==> src/rtl/ex_muldiv_pkg.sv <==
// Shared CPU constants for the EX-stage multiply/divide unit: opcodes, func codes, FSM encoding.
package ex_muldiv_pkg;

   localparam logic [5:0] OP_RTYPE = 6'h00;
   localparam logic [5:0] OP_J     = 6'h02;
   localparam logic [5:0] OP_BEQ   = 6'h04;
   localparam logic [5:0] OP_LW    = 6'h23;
   localparam logic [5:0] OP_SW    = 6'h2B;

   localparam logic [5:0] FN_MFHI  = 6'h10;
   localparam logic [5:0] FN_MTHI  = 6'h11;
   localparam logic [5:0] FN_MFLO  = 6'h12;
   localparam logic [5:0] FN_MTLO  = 6'h13;
   localparam logic [5:0] FN_MULT  = 6'h18;
   localparam logic [5:0] FN_MULTU = 6'h19;
   localparam logic [5:0] FN_DIV   = 6'h1A;
   localparam logic [5:0] FN_DIVU  = 6'h1B;

   typedef enum logic [1:0] {
      ST_IDLE = 2'd0,
      ST_MUL  = 2'd1,
      ST_DIV  = 2'd2,
      ST_FIX  = 2'd3
   } md_state_e;

endpackage

==> src/rtl/ex_muldiv_div_iter.sv <==
// Iterative restoring divider on unsigned magnitudes, one quotient bit per enabled cycle.
// Only instantiated when EX_MULDIV_DIV_EN is defined.
module muldiv_div_iter (
   input  logic        clk,
   input  logic        i_reset,
   input  logic        i_step,
   input  logic        i_load,
   input  logic        i_run,
   input  logic [31:0] i_dividend,
   input  logic [31:0] i_divisor,
   output logic [31:0] o_quot,
   output logic [31:0] o_rem
);

   logic [31:0] quot_q, rem_q, dvsr_q;
   logic [32:0] trial;

   // bit 32 is the borrow; a zero divisor never borrows, giving all-ones quotient
   assign trial = {rem_q, quot_q[31]} - {1'b0, dvsr_q};

   always_ff @(posedge clk) begin
      if (i_reset) begin
         quot_q <= '0;
         rem_q  <= '0;
         dvsr_q <= '0;
      end else if (!i_step) begin
         if (i_load) begin
            quot_q <= i_dividend;
            rem_q  <= '0;
            dvsr_q <= i_divisor;
         end else if (i_run) begin
            if (!trial[32]) begin
               rem_q  <= trial[31:0];
               quot_q <= {quot_q[30:0], 1'b1};
            end else begin
               rem_q  <= {rem_q[30:0], quot_q[31]};
               quot_q <= {quot_q[30:0], 1'b0};
            end
         end
      end
   end

   assign o_quot = quot_q;
   assign o_rem  = rem_q;

endmodule

==> src/rtl/ex_muldiv.sv <==
// EX-stage HI/LO unit: 32-cycle shift-add multiplier, optional restoring divider (EX_MULDIV_DIV_EN),
// MTHI/MTLO writes. States: IDLE accept | MUL/DIV iterate 32x | FIX apply signs, write HI/LO.
module ex_muldiv
   import ex_muldiv_pkg::*;
(
   input  logic        clk,
   input  logic        i_reset,
   input  logic        i_step,
   input  logic        i_valid,
   input  logic [5:0]  i_opcode,
   input  logic [5:0]  i_func,
   input  logic [31:0] i_reg_DA,
   input  logic [31:0] i_reg_DB,
   output logic [31:0] o_hi,
   output logic [31:0] o_lo,
   output logic        o_busy,
   output logic        o_done
);

   md_state_e   state_q;
   logic [4:0]  cnt_q;
   logic [31:0] hi_q, lo_q, mcand_q;
   logic [63:0] prod_q;
   logic        neg_q, neg_rem_q, is_div_q, done_q;

   logic        idle_ok, sel_mul, sel_div, signed_op, a_neg, b_neg;
   logic [31:0] abs_a, abs_b;
   logic [32:0] mul_sum;
   logic [63:0] prod_fix;
   logic [31:0] div_quot, div_rem, quot_fix, rem_fix;

   assign idle_ok = (state_q == ST_IDLE) && i_valid && !i_step && (i_opcode == OP_RTYPE);
   assign sel_mul = idle_ok && ((i_func == FN_MULT) || (i_func == FN_MULTU));

`ifdef EX_MULDIV_DIV_EN
   assign sel_div = idle_ok && ((i_func == FN_DIV) || (i_func == FN_DIVU));

   muldiv_div_iter u_div (
      .clk        (clk),
      .i_reset    (i_reset),
      .i_step     (i_step),
      .i_load     (sel_div),
      .i_run      (state_q == ST_DIV),
      .i_dividend (abs_a),
      .i_divisor  (abs_b),
      .o_quot     (div_quot),
      .o_rem      (div_rem)
   );
`else
   assign sel_div  = 1'b0;
   assign div_quot = '0;
   assign div_rem  = '0;
`endif

   assign signed_op = (i_func == FN_MULT) || (i_func == FN_DIV);
   assign a_neg     = signed_op & i_reg_DA[31];
   assign b_neg     = signed_op & i_reg_DB[31];
   assign abs_a     = a_neg ? -i_reg_DA : i_reg_DA;
   assign abs_b     = b_neg ? -i_reg_DB : i_reg_DB;

   // prod_q holds {partial upper, remaining multiplier bits}; shifts right each iteration
   assign mul_sum  = {1'b0, prod_q[63:32]} + (prod_q[0] ? {1'b0, mcand_q} : 33'd0);
   assign prod_fix = neg_q ? -prod_q : prod_q;
   assign quot_fix = neg_q ? -div_quot : div_quot;
   assign rem_fix  = neg_rem_q ? -div_rem : div_rem;

   always_ff @(posedge clk) begin
      if (i_reset) begin
         state_q   <= ST_IDLE;
         cnt_q     <= '0;
         hi_q      <= '0;
         lo_q      <= '0;
         mcand_q   <= '0;
         prod_q    <= '0;
         neg_q     <= 1'b0;
         neg_rem_q <= 1'b0;
         is_div_q  <= 1'b0;
         done_q    <= 1'b0;
      end else if (!i_step) begin
         done_q <= 1'b0;
         case (state_q)
            ST_IDLE: begin
               if (sel_mul) begin
                  state_q   <= ST_MUL;
                  cnt_q     <= 5'd31;
                  mcand_q   <= abs_b;
                  prod_q    <= {32'd0, abs_a};
                  neg_q     <= a_neg ^ b_neg;
                  neg_rem_q <= 1'b0;
                  is_div_q  <= 1'b0;
               end else if (sel_div) begin
                  state_q   <= ST_DIV;
                  cnt_q     <= 5'd31;
                  neg_q     <= a_neg ^ b_neg;
                  neg_rem_q <= a_neg;
                  is_div_q  <= 1'b1;
               end else if (idle_ok && (i_func == FN_MTHI)) begin
                  hi_q <= i_reg_DA;
               end else if (idle_ok && (i_func == FN_MTLO)) begin
                  lo_q <= i_reg_DA;
               end
            end
            ST_MUL: begin
               prod_q <= {mul_sum, prod_q[31:1]};
               if (cnt_q == 5'd0) state_q <= ST_FIX;
               else               cnt_q   <= cnt_q - 5'd1;
            end
            ST_DIV: begin
               if (cnt_q == 5'd0) state_q <= ST_FIX;
               else               cnt_q   <= cnt_q - 5'd1;
            end
            ST_FIX: begin
               if (is_div_q) begin
                  hi_q <= rem_fix;
                  lo_q <= quot_fix;
               end else begin
                  hi_q <= prod_fix[63:32];
                  lo_q <= prod_fix[31:0];
               end
               done_q  <= 1'b1;
               state_q <= ST_IDLE;
            end
            default: state_q <= ST_IDLE;
         endcase
      end
   end

   assign o_hi   = hi_q;
   assign o_lo   = lo_q;
   assign o_busy = (state_q != ST_IDLE);
   assign o_done = done_q;

endmodule

==> config.mk <==
export PLATFORM = ihp-sg13g2
export DESIGN_NAME = ex_muldiv
export DESIGN_NICKNAME = d
export VERILOG_FILES = /design/src/rtl/ex_muldiv_pkg.sv /design/src/rtl/ex_muldiv_div_iter.sv /design/src/rtl/ex_muldiv.sv
export SDC_FILE = /design/constraint.sdc
export NUM_CORES = 1
export LEC_CHECK = 0
export BUFFER_PORTS_ARGS = -buffer_cell sg13g2_buf_2
export CAP_MARGIN = 5
export CORE_MARGIN = 35
export CORE_UTILIZATION = 45
export DETAILED_ROUTE_END_ITERATION = 6
export GPL_ROUTABILITY_DRIVEN = 0
export HOLD_SLACK_MARGIN = 0.03
export PLACE_DENSITY = 0.68
export SLEW_MARGIN = 25
export SYNTH_ARGS = -nofsm -noshare
export SYNTH_HDL_FRONTEND = slang
export SYNTH_HIERARCHICAL = 1
export SYNTH_SLANG_ARGS = --single-unit
==> constraint.sdc <==
create_clock -name clk -period 3.6 [get_ports clk]
set_input_delay 1.08 -clock clk [delete_from_list [all_inputs] [get_ports clk]]
set_output_delay 1.08 -clock clk [all_outputs]
set_load 0.05 [all_outputs]
==> results of run 1 <==
flip-flops by register name, summed over array words and instances, names as in the netlist:
register  cells
o_lo         32
o_hi         32
prod_q       64
neg_q         1
cnt_q         5
o_done        1
mcand_q      32
state_q       2
Yosys cell counts (17+ instances only):
| library cell | n | area (um2) |
|---|---|---|
| o21ai_1 | 149 | 1350 |
| dfrbpq_1 | 169 | 8280 |
| xor2_1 | 55 | 798 |
| nor2_1 | 325 | 2360 |
| buf_1 | 191 | 1390 |
| or2_1 | 17 | 154 |
| nor3_1 | 93 | 844 |
| a221oi_1 | 37 | 537 |
| a21o_1 | 20 | 254 |
| nand2_1 | 183 | 1330 |
| buf_2 | 17 | 154 |
| xnor2_1 | 125 | 1810 |
| a22oi_1 | 47 | 510 |
| buf_4 | 19 | 276 |
| a21oi_1 | 156 | 1420 |
| nand3_1 | 39 | 354 |
| inv_1 | 75 | 408 |
| and2_1 | 27 | 245 |
| nand2b_1 | 39 | 354 |
cells by family (layout without fill, tap and decap cells):
logic type	Yosys count	in the layout	share of synthesized area, %
AO/OA/AOI/OAI	414	414	17.0
XOR/XNOR	180	180	10.7
AND/OR/NAND/NOR	813	813	27.8
buffers and inverters	313	452	10.3
multiplexers	3	3	0.223
flip-flops	169	169	34.0
other	1	169	0.0298
per-stage QoR:
step	cells	utilization [%]	hold WS (ps)	setup slack, ps
after floorplan	2061	-	285	313
after global placement	2142	49.5	279	131
after detailed placement	2142	49.5	281	26.5
after CTS	2200	52.5	290	423
after global routing	2200	52.5	300	149
final	2200	52.5	288	398
routing by layer:
layer	vias to the layer above	global-route usage, %	part of all wire (%)
Metal3	396	14.8	49
Metal4	2	0.377	4.9
Metal1	6821	-	-
Metal5	-	0	0.012
Metal2	6039	18.2	46
final cells by class:
| cell class | count | area, um2 | share of cell area (%) |
|---|---|---|---|
| multi-input combinational | 1410 | 13600 | 49.1 |
| sequential | 169 | 8280 | 29.9 |
| timing repair buffer | 319 | 2610 | 9.43 |
| clock buffer | 49 | 1500 | 5.44 |
| tie | 169 | 1230 | 4.43 |
| inverter | 75 | 408 | 1.48 |
| clock inverter | 9 | 49.0 | 0.177 |
where the power goes:
part | switching [mW] | internal (mW)
registers | 0.000103 | 2.54
clock network | 0.675 | 1.33
logic | 0.0973 | 0.0524
how the worst min path moves through the flow:
stage	slack, ps	startpoint	endpoint
after floorplan	280	prod_q[8]	prod_q[8]
after global placement	280	o_hi[18]	o_hi[18]
after detailed placement	280	o_hi[17]	o_hi[17]
after CTS	290	o_hi[18]	o_hi[18]
after global routing	300	o_hi[18]	o_hi[18]
final	290	o_hi[14]	o_hi[14]
worst max-delay path, stage by stage:
cell and delay (ps):
buf_2 90, nor4_2 190, and4_1 230, nand4_1 230
nor4_2 180, nand2_1 100, or4_1 190, or4_1 230
nor4_2 140, nand2b_1 210, nor4_2 200, nand2_1 90
o21ai_1 90, nand3_1 90, a21oi_1 90
==> metrics, run 1 <==
drt pass-1 iters 5; post-route clock period utilization just under 90%; Worst Setup Start Kind primary input; R2R depth 14; worst flop-to-flop path endpoint o_hi[21]; Setup TNS Final 0 ps; row cnt 60; cts hold-fix bufs 0; Final Power 4.70 mW; min Tclk post-route 3200 ps; Clock transition at path regs 30 ps; crit-path max FO 6; io pins 146; most common cell after layout, fill and taps aside nor2_1; outcome finished, violations left; Die ar. 0.0917 mm2; Syn-to-layout area delta 13.5%; Synth Warn # 3; Metal2 Wirelength 27300 um; first-pass GRT wire length 90700 um; Max Cap Violations 0; critical path class primary input to flip-flop; CTS tree built; Worst Setup End Kind flip-flop; number of global-route vias before repair 13530; Worst-Skew Late Latency 380 ps; failing checks fanout limit; Post-Route WL between 50000 and 60000 um; Avg Cell Area, Syn 12.9 um2; CTS resizes 0; worst-case clock skew 17.4 ps; crit path launch i_reg_DB[0]; GRT Util Overall 8.27%; CTS Buffer Depth 3; total power density per cell area approximately 170 mW/mm2; DRC viols 0; Slew @ Worst Pin ~530 ps; DRT iter0 DRCs between 800 and 900; Hold Crit Depth 2; total gr overflow 0; die height 303 um; layout cell share with drive strength beyond 1 9.95%; required time of the critical path 3840 ps; DR vias/cell 6.03; number of buffers added on ports 145; post-detailed-placement half-perimeter wirelength 48900 um; CTS H-Tree Depth 5; reg2reg start prod_q[0]; Fmax around 0.31 GHz; R2R setup slack approximately 480 ps; Finish-stage setup viols 0; Fillers 3163; # Post-CTS Setup Buffers 0; Post-Place Cell Area 0.0261 mm2; Final Instance Area around 0.028 mm2; die width a little over 300 um; max-fanout violation count 1; Yosys cell types 38; n_diodes 0; clk sink count 169; Data arrival, critical path between 3000 and 4000 ps; post-synthesis register bit count ~170; CTS buffer count between 40 and 50; ys flop type dfrbpq_1; initial antenna violation count 0; Setup crit end mcand_q[31]; core area 0.0527 mm2; WL/cell 27.1 um; peak supply drop 0.00450 V; initial core utilization 46.3%; HP Class flip-flop to flip-flop; highest-count cells in the layout ignoring fill and taps nor2_1, nand2_1, dfrbpq_1, tiehi, buf_1; antenna-violating nets left 0; DR vias roughly 13000; Cell Area, Synth 0.0244 mm2; leakage ~1700 nW; Hold Violations, Final 0; WL Metal3 29300 um; proportion of synthesized chip area in sequential cells around a third; largest net degree at the start of global routing 17; Root Driver buf_8; tap cells 0; Slew headroom between 70% and 80%; gate count of the mapped netlist 1893; Final #Nets 2273; WL Metal4 2940 um; unrepaired setup endpoints after global routing no; max-slew violations 0
Power figures use the tool's default switching activity.
==> run 2: changes to the inputs <==
CELL_PAD_IN_SITES_DETAIL_PLACEMENT = 1   (was not set)
CELL_PAD_IN_SITES_GLOBAL_PLACEMENT = 1   (was not set)
PLACE_DENSITY = 0.84   (was 0.68)
==> metrics, run 2 (synthesis results as in run 1) <==
outcome finished, violations left (unchanged); failing checks fanout limit (unchanged); Post-Place Cell Area 0.0261 mm2 (about the same); Finish-stage setup viols 0 (unchanged); largest net degree at the start of global routing 17 (unchanged); DR vias 13540 (was 13258); part of the power in registers 53.9% (was 54.1%); # Post-CTS Setup Buffers 0 (unchanged); Root Driver buf_8 (unchanged); slowest stage delay, CP 280 ps (was 230 ps); min-delay src o_hi[13] (was o_hi[14]); WL/cell 30.8 um (was 27.1 um); cts hold-fix bufs 0 (unchanged); Hold Crit Depth 2 (unchanged); Post-Route WL 67500 um (was 59500 um); row cnt 60 (unchanged); most common cell after layout, fill and taps aside nor2_1 (unchanged); io pins 146 (unchanged); Worst-Skew Late Latency 380 ps (about the same); Fillers 3927 (was 3163); die width 303 um (unchanged); Final Instance Area 0.0276 mm2 (was 0.0277 mm2); clk sink count 169 (unchanged); Final Hold Slack 283 ps (was 288 ps); initial antenna violation count 0 (unchanged); highest-count cells in the layout ignoring fill and taps nor2_1, nand2_1, dfrbpq_1, tiehi, buf_1 (unchanged); Slew @ Worst Pin 525 ps (was 534 ps); n_diodes 0 (unchanged); DRC viols 0 (unchanged); CTS resizes 0 (unchanged); Metal2 Wirelength 34300 um (was 27300 um); CTS H-Tree Depth 5 (unchanged); clock group share of total power 42.8% (was 42.7%); Setup TNS Final 0 ps (unchanged); total power density per cell area 171 mW/mm2 (was 170 mW/mm2); total gr overflow 0 (unchanged); max reg flops 64 (unchanged); max-slew violations 0 (unchanged); worst-case clock skew 13.7 ps (was 17.4 ps); Slew headroom 79.1% (was 78.7%); Int Power 3.92 mW (about the same); max-fanout violation count 1 (unchanged); unrepaired setup endpoints after global routing no (unchanged); Worst path slowest cell a221oi_1 (was and4_1); layout cell share with drive strength beyond 1 9.99% (was 9.95%); HP Class flip-flop to flip-flop (unchanged); Data arrival, critical path 3360 ps (was 3440 ps); Top reg by flops prod_q (unchanged); core area 0.0527 mm2 (unchanged); critical path class flip-flop to flip-flop (was primary input to flip-flop); required time of the critical path 3840 ps (about the same); Final #Nets 2265 (was 2273); Clock transition at path regs 30 ps (about the same); GRT Util Overall 9.36% (was 8.27%); R2R depth 16 (was 14); Comb power frac 3.3% (was 3.2%); cell chain of the critical path buf_1 -> buf_1 -> nand2_1 -> xnor2_1 -> and4_1 -> nand4_1 -> nand3_1 -> o21ai_1 -> a21oi_2 -> or3_1 -> a221oi_1 -> a22oi_1 -> or4_1 -> a221oi_1 -> or3_1 -> nand4_1 (was buf_2 -> nor4_2 -> and4_1 -> nand4_1 -> nor4_2 -> nand2_1 -> or4_1 -> or4_1 -> nor4_2 -> nand2b_1 -> nor4_2 -> nand2_1 -> o21ai_1 -> nand3_1 -> a21oi_1); first-pass GRT wire length 102000 um (was 90700 um); leakage 1450 nW (was 1670 nW); number of buffers added on ports 145 (unchanged); peak supply drop 0.00871 V (was 0.00450 V); CTS tree built (unchanged); die height 303 um (unchanged); antenna-violating nets left 0 (unchanged); initial core utilization 46.3% (unchanged); CTS Buffer Depth 3 (unchanged); WL Metal3 30800 um (was 29300 um); CTS buffer count 49 (unchanged); switching power 795 uW (was 773 uW); WL Metal4 2440 um (was 2940 um); Hold Violations, Final 0 (unchanged); Fmax 0.321 GHz (was 0.312 GHz); DRT iter0 DRCs 848 (was 844); drt pass-1 iters 5 (unchanged); tap cells 0 (unchanged); post-detailed-placement half-perimeter wirelength 54100 um (was 48900 um); Die ar. 0.0917 mm2 (unchanged); worst flop-to-flop path endpoint prod_q[60] (was o_hi[21]); number of global-route vias before repair 14091 (was 13530); DR vias/cell 6.18 (was 6.03); Max Cap Violations 0 (unchanged); reg2reg start prod_q[0] (unchanged); R2R setup slack 480 ps (about the same); Worst Setup Start Kind flip-flop (was primary input); Syn-to-layout area delta 13.3% (was 13.5%); Hold Path End o_hi[13] (was o_hi[14]); area taken by multi-input logic gates 0.0136 mm2 (unchanged); crit-path max FO 8 (was 6); Register Area 0.00828 mm2 (unchanged); min Tclk post-route 3120 ps (was 3200 ps); post-route clock period utilization 86.7% (was 88.9%); sw frac 16.8% (was 16.5%); Worst Setup End Kind flip-flop (unchanged)
[run 2: cell types whose count changed in the layout (fill, tap and decap cells not counted)]
cell,before,now
buf_1,165,157
buf_2,153,151
buf_4,0,2
[run 2: per-layer routing]
| layer | vias up | part of all wire [%] | GRT usage (%) |
|---|---|---|---|
| Metal1 | 6788 | - | - |
| Metal3 | 366 | 46 | 15.4 |
| Metal4 | 2 | 3.6 | 0.268 |
| Metal5 | - | 0.0059 | 0 |
| Metal2 | 6384 | 51 | 22.5 |
[run 2: worst max-delay path by stage]
stage           startpoint          end  depth (start not counted)
5_1_grt          prod_q[0]   prod_q[60]                         16
2_1_floorplan  i_reg_DB[1]  mcand_q[31]                         19
3_5_place_dp   i_reg_DB[0]  mcand_q[31]                         15
3_3_place_gp   i_reg_DB[0]  mcand_q[31]                         15
4_1_cts          prod_q[0]   prod_q[60]                         16
6_report         prod_q[0]   prod_q[60]                         16
[run 2: per-stage QoR]
stage	cells	setup WS (ps)	utilization (%)	power, mW
after floorplan	2061	313	-	2.65
after global placement	2134	283	49.5	2.71
after detailed placement	2134	139	49.5	2.71
after CTS	2192	504	52.4	4.72
after global routing	2192	210	52.4	4.82
final	2192	480	52.4	4.72
[run 2: layout make-up]
class,instances,share of cell area (%)
clock buffer,49,5.45
timing repair buffer,311,9.28
sequential,169,30.0
multi-input combinational,1410,49.2
clock inverter,9,0.177
inverter,75,1.48
tie,169,4.44
[run 2: worst max-delay path, delay by kind of cell, from the launching register on]
family,cells,cell delay [ps]
xor gates and xnor gates,1,120
and+or+nand+nor,8,1110
DFF,1,240
AOI/OAI and AO/OA,5,1070
buffers and inverters,2,440
[run 2: power by group through the flow]
stage | clock, mW | combinational (mW) | sequential (mW)
after CTS | 2.03 | 0.148 | 2.54
after detailed placement | 0 | 0.147 | 2.57
final | 2.02 | 0.155 | 2.54
after floorplan | 0 | 0.0874 | 2.56
after global routing | 2.11 | 0.170 | 2.54
after global placement | 0 | 0.143 | 2.57
==> run 3: changes to the inputs <==
GPL_TIMING_DRIVEN = 0   (was not set)
==> metrics, run 3 (synthesis results as in run 1) <==
max-fanout violation count 1 (unchanged); Comb power frac 3.5% (was 3.3%); required time of the critical path 3860 ps (was 3840 ps); drt pass-1 iters 7 (was 5); Root Driver buf_8 (unchanged); Final Hold Slack 287 ps (was 283 ps); worst-case clock skew 21.6 ps (was 13.7 ps); Syn-to-layout area delta 19.4% (was 13.3%); crit path launch i_reg_DA[0] (was prod_q[0]); cell chain of the critical path buf_1 -> or4_1 -> buf_1 -> nor4_1 -> buf_2 -> nand4_1 -> nor4_1 -> nand2b_1 -> nor3_1 -> nand2b_1 -> nor2_1 -> nand2b_1 -> o21ai_1 -> nand3_1 -> o21ai_1 -> nor2_1 -> nor3_1 (was buf_1 -> buf_1 -> nand2_1 -> xnor2_1 -> and4_1 -> nand4_1 -> nand3_1 -> o21ai_1 -> a21oi_2 -> or3_1 -> a221oi_1 -> a22oi_1 -> or4_1 -> a221oi_1 -> or3_1 -> nand4_1); row cnt 60 (unchanged); Worst Setup End Kind flip-flop (unchanged); post-detailed-placement half-perimeter wirelength 67300 um (was 54100 um); Int Power 3.92 mW (about the same); # Post-CTS Setup Buffers 0 (unchanged); outcome finished, violations left (unchanged); DRC viols 1 (was 0); core area 0.0527 mm2 (unchanged); Final #Nets 2430 (was 2265); WL Metal4 5330 um (was 2440 um); GRT Util Overall 11.3% (was 9.36%); cts hold-fix bufs 0 (unchanged); Finish-stage setup viols 0 (unchanged); WL Metal3 38800 um (was 30800 um); Worst path slowest cell nor4_1 (was a221oi_1); slowest stage delay, CP 390 ps (was 280 ps); die height 303 um (unchanged); Top reg by flops prod_q (unchanged); clk sink count 169 (unchanged); max-slew violations 0 (unchanged); Setup crit end prod_q[31] (was prod_q[60]); post-route clock period utilization 94.7% (was 86.7%); DRT iter0 DRCs 1110 (was 848); reg2reg start prod_q[0] (unchanged); die width 303 um (unchanged); Max Cap Violations 0 (unchanged); max reg flops 64 (unchanged); switching power 817 uW (was 795 uW); CTS resizes 0 (unchanged); crit-path max FO 8 (unchanged); min-delay src o_hi[15] (was o_hi[13]); number of global-route vias before repair 14826 (was 14091); most common cell after layout, fill and taps aside nor2_1 (unchanged); leakage 1350 nW (was 1450 nW); sw frac 17.2% (was 16.8%); Metal2 Wirelength 37300 um (was 34300 um); CTS tree built (unchanged); initial antenna violation count 0 (unchanged); worst flop-to-flop path endpoint prod_q[63] (was prod_q[60]); first-pass GRT wire length 118000 um (was 102000 um); number of cells on the critical path 17 (was 16); HP Class flip-flop to flip-flop (unchanged); clock group share of total power 42.9% (was 42.8%); antenna-violating nets left 0 (unchanged); R2R setup slack 260 ps (was 480 ps); Fmax 0.293 GHz (was 0.321 GHz); io pins 146 (unchanged); WL/cell 34.7 um (was 30.8 um); DR vias/cell 6.28 (was 6.18); total power density per cell area 163 mW/mm2 (was 171 mW/mm2); largest net degree at the start of global routing 17 (unchanged); Slew @ Worst Pin 427 ps (was 525 ps); Slew headroom 83.0% (was 79.1%); Worst Setup Start Kind primary input (was flip-flop); CTS H-Tree Depth 5 (unchanged); part of the power in registers 53.6% (was 53.9%); Clock transition at path regs 30 ps (about the same); number of buffers added on ports 121 (was 145); layout cell share with drive strength beyond 1 9.97% (was 9.99%); Critical Path Most Common Cell nand2b_1; n_diodes 0 (unchanged); Setup TNS Final 0 ps (unchanged); Die ar. 0.0917 mm2 (unchanged); Data arrival, critical path 3670 ps (was 3360 ps); total gr overflow 0 (unchanged); Hold Violations, Final 0 (unchanged); delay-heaviest family, CP simple AND/OR/NAND/NOR gates (unchanged); buffer and inverter count on the worst path 3 (was 2); R2R depth 20 (was 16); DR vias 14793 (was 13540); CTS buffer count 49 (unchanged); Worst-Skew Late Latency 390 ps (was 380 ps); tap cells 0 (unchanged); failing checks DRC, fanout limit (was fanout limit); placed cells 2299 (was 2134); peak supply drop 0.00708 V (was 0.00871 V); CTS Buffer Depth 3 (unchanged); min Tclk post-route 3410 ps (was 3120 ps); critical path class primary input to flip-flop (was flip-flop to flip-flop); initial core utilization 46.3% (unchanged); Layout Cells excl Fill 2357 (was 2192); Post-Route WL 81800 um (was 67500 um); unrepaired setup endpoints after global routing no (unchanged); highest-count cells in the layout ignoring fill and taps nor2_1, buf_1, nand2_1 (was nor2_1, nand2_1, dfrbpq_1, tiehi, buf_1); Final Power 4.74 mW (was 4.72 mW)
-- run 3: worst reg2reg max path: stages (launching register included) --
cell      delay, ps
dfrbpq_1        190
buf_8            90
buf_8            70
buf_1           190
buf_4           170
buf_1           200
buf_1           170
buf_1           230
buf_1           160
buf_1           190
nand3_1         130
a21oi_1         120
nand3_1         110
o21ai_1         110
buf_1           150
a221oi_1        100
o21ai_1         200
a21o_1          180
a221oi_1        130
or2_1           140
a221oi_1        160
-- run 3: layout make-up --
cell class | count | area (um2)
multi-input cells | 1410 | 13600
tie cells | 169 | 1230
inverters | 75 | 408
clock inverters | 9 | 49.0
flip-flops and latches | 169 | 8280
fillers | 3968 | 23600
clock buffers | 49 | 1500
plain buffers | 238 | 2100
repair buffers | 238 | 1950
-- run 3: metal layers --
metal | track usage, % | share of wire [%] | up-vias
Metal5 | 0.118 | 0.51 | -
Metal4 | 0.699 | 6.5 | 29
Metal3 | 19.5 | 47 | 679
Metal2 | 25.4 | 46 | 6941
Metal1 | - | - | 7144
-- run 3: worst min path at each step --
| stage | endpoint | slack [ps] | cells past startpoint |
|---|---|---|---|
| CTS | o_hi[25] | 290 | 2 |
| floorplan | prod_q[8] | 280 | 2 |
| global route | o_hi[25] | 300 | 2 |
| detailed placement | o_hi[25] | 280 | 2 |
| global placement | o_hi[26] | 280 | 2 |
| finish | o_hi[15] | 290 | 2 |
-- run 3: per-stage QoR --
stage,cell area [um2],setup WS (ps),utilization [%]
after CTS,29100,144,55.2
final,29100,190,55.2
after global placement,26700,67.9,50.7
after detailed placement,27500,-23.1,52.3
after floorplan,25600,313,-
after global routing,29100,47.7,55.2
-- run 3: power by group through the flow --
stage	sequential [mW]	combinational, mW	clock (mW)
floorplan	2.56	0.0874	0
global placement	2.56	0.145	0
detailed placement	2.56	0.158	0
CTS	2.54	0.159	2.05
global route	2.54	0.181	2.12
finish	2.54	0.165	2.03
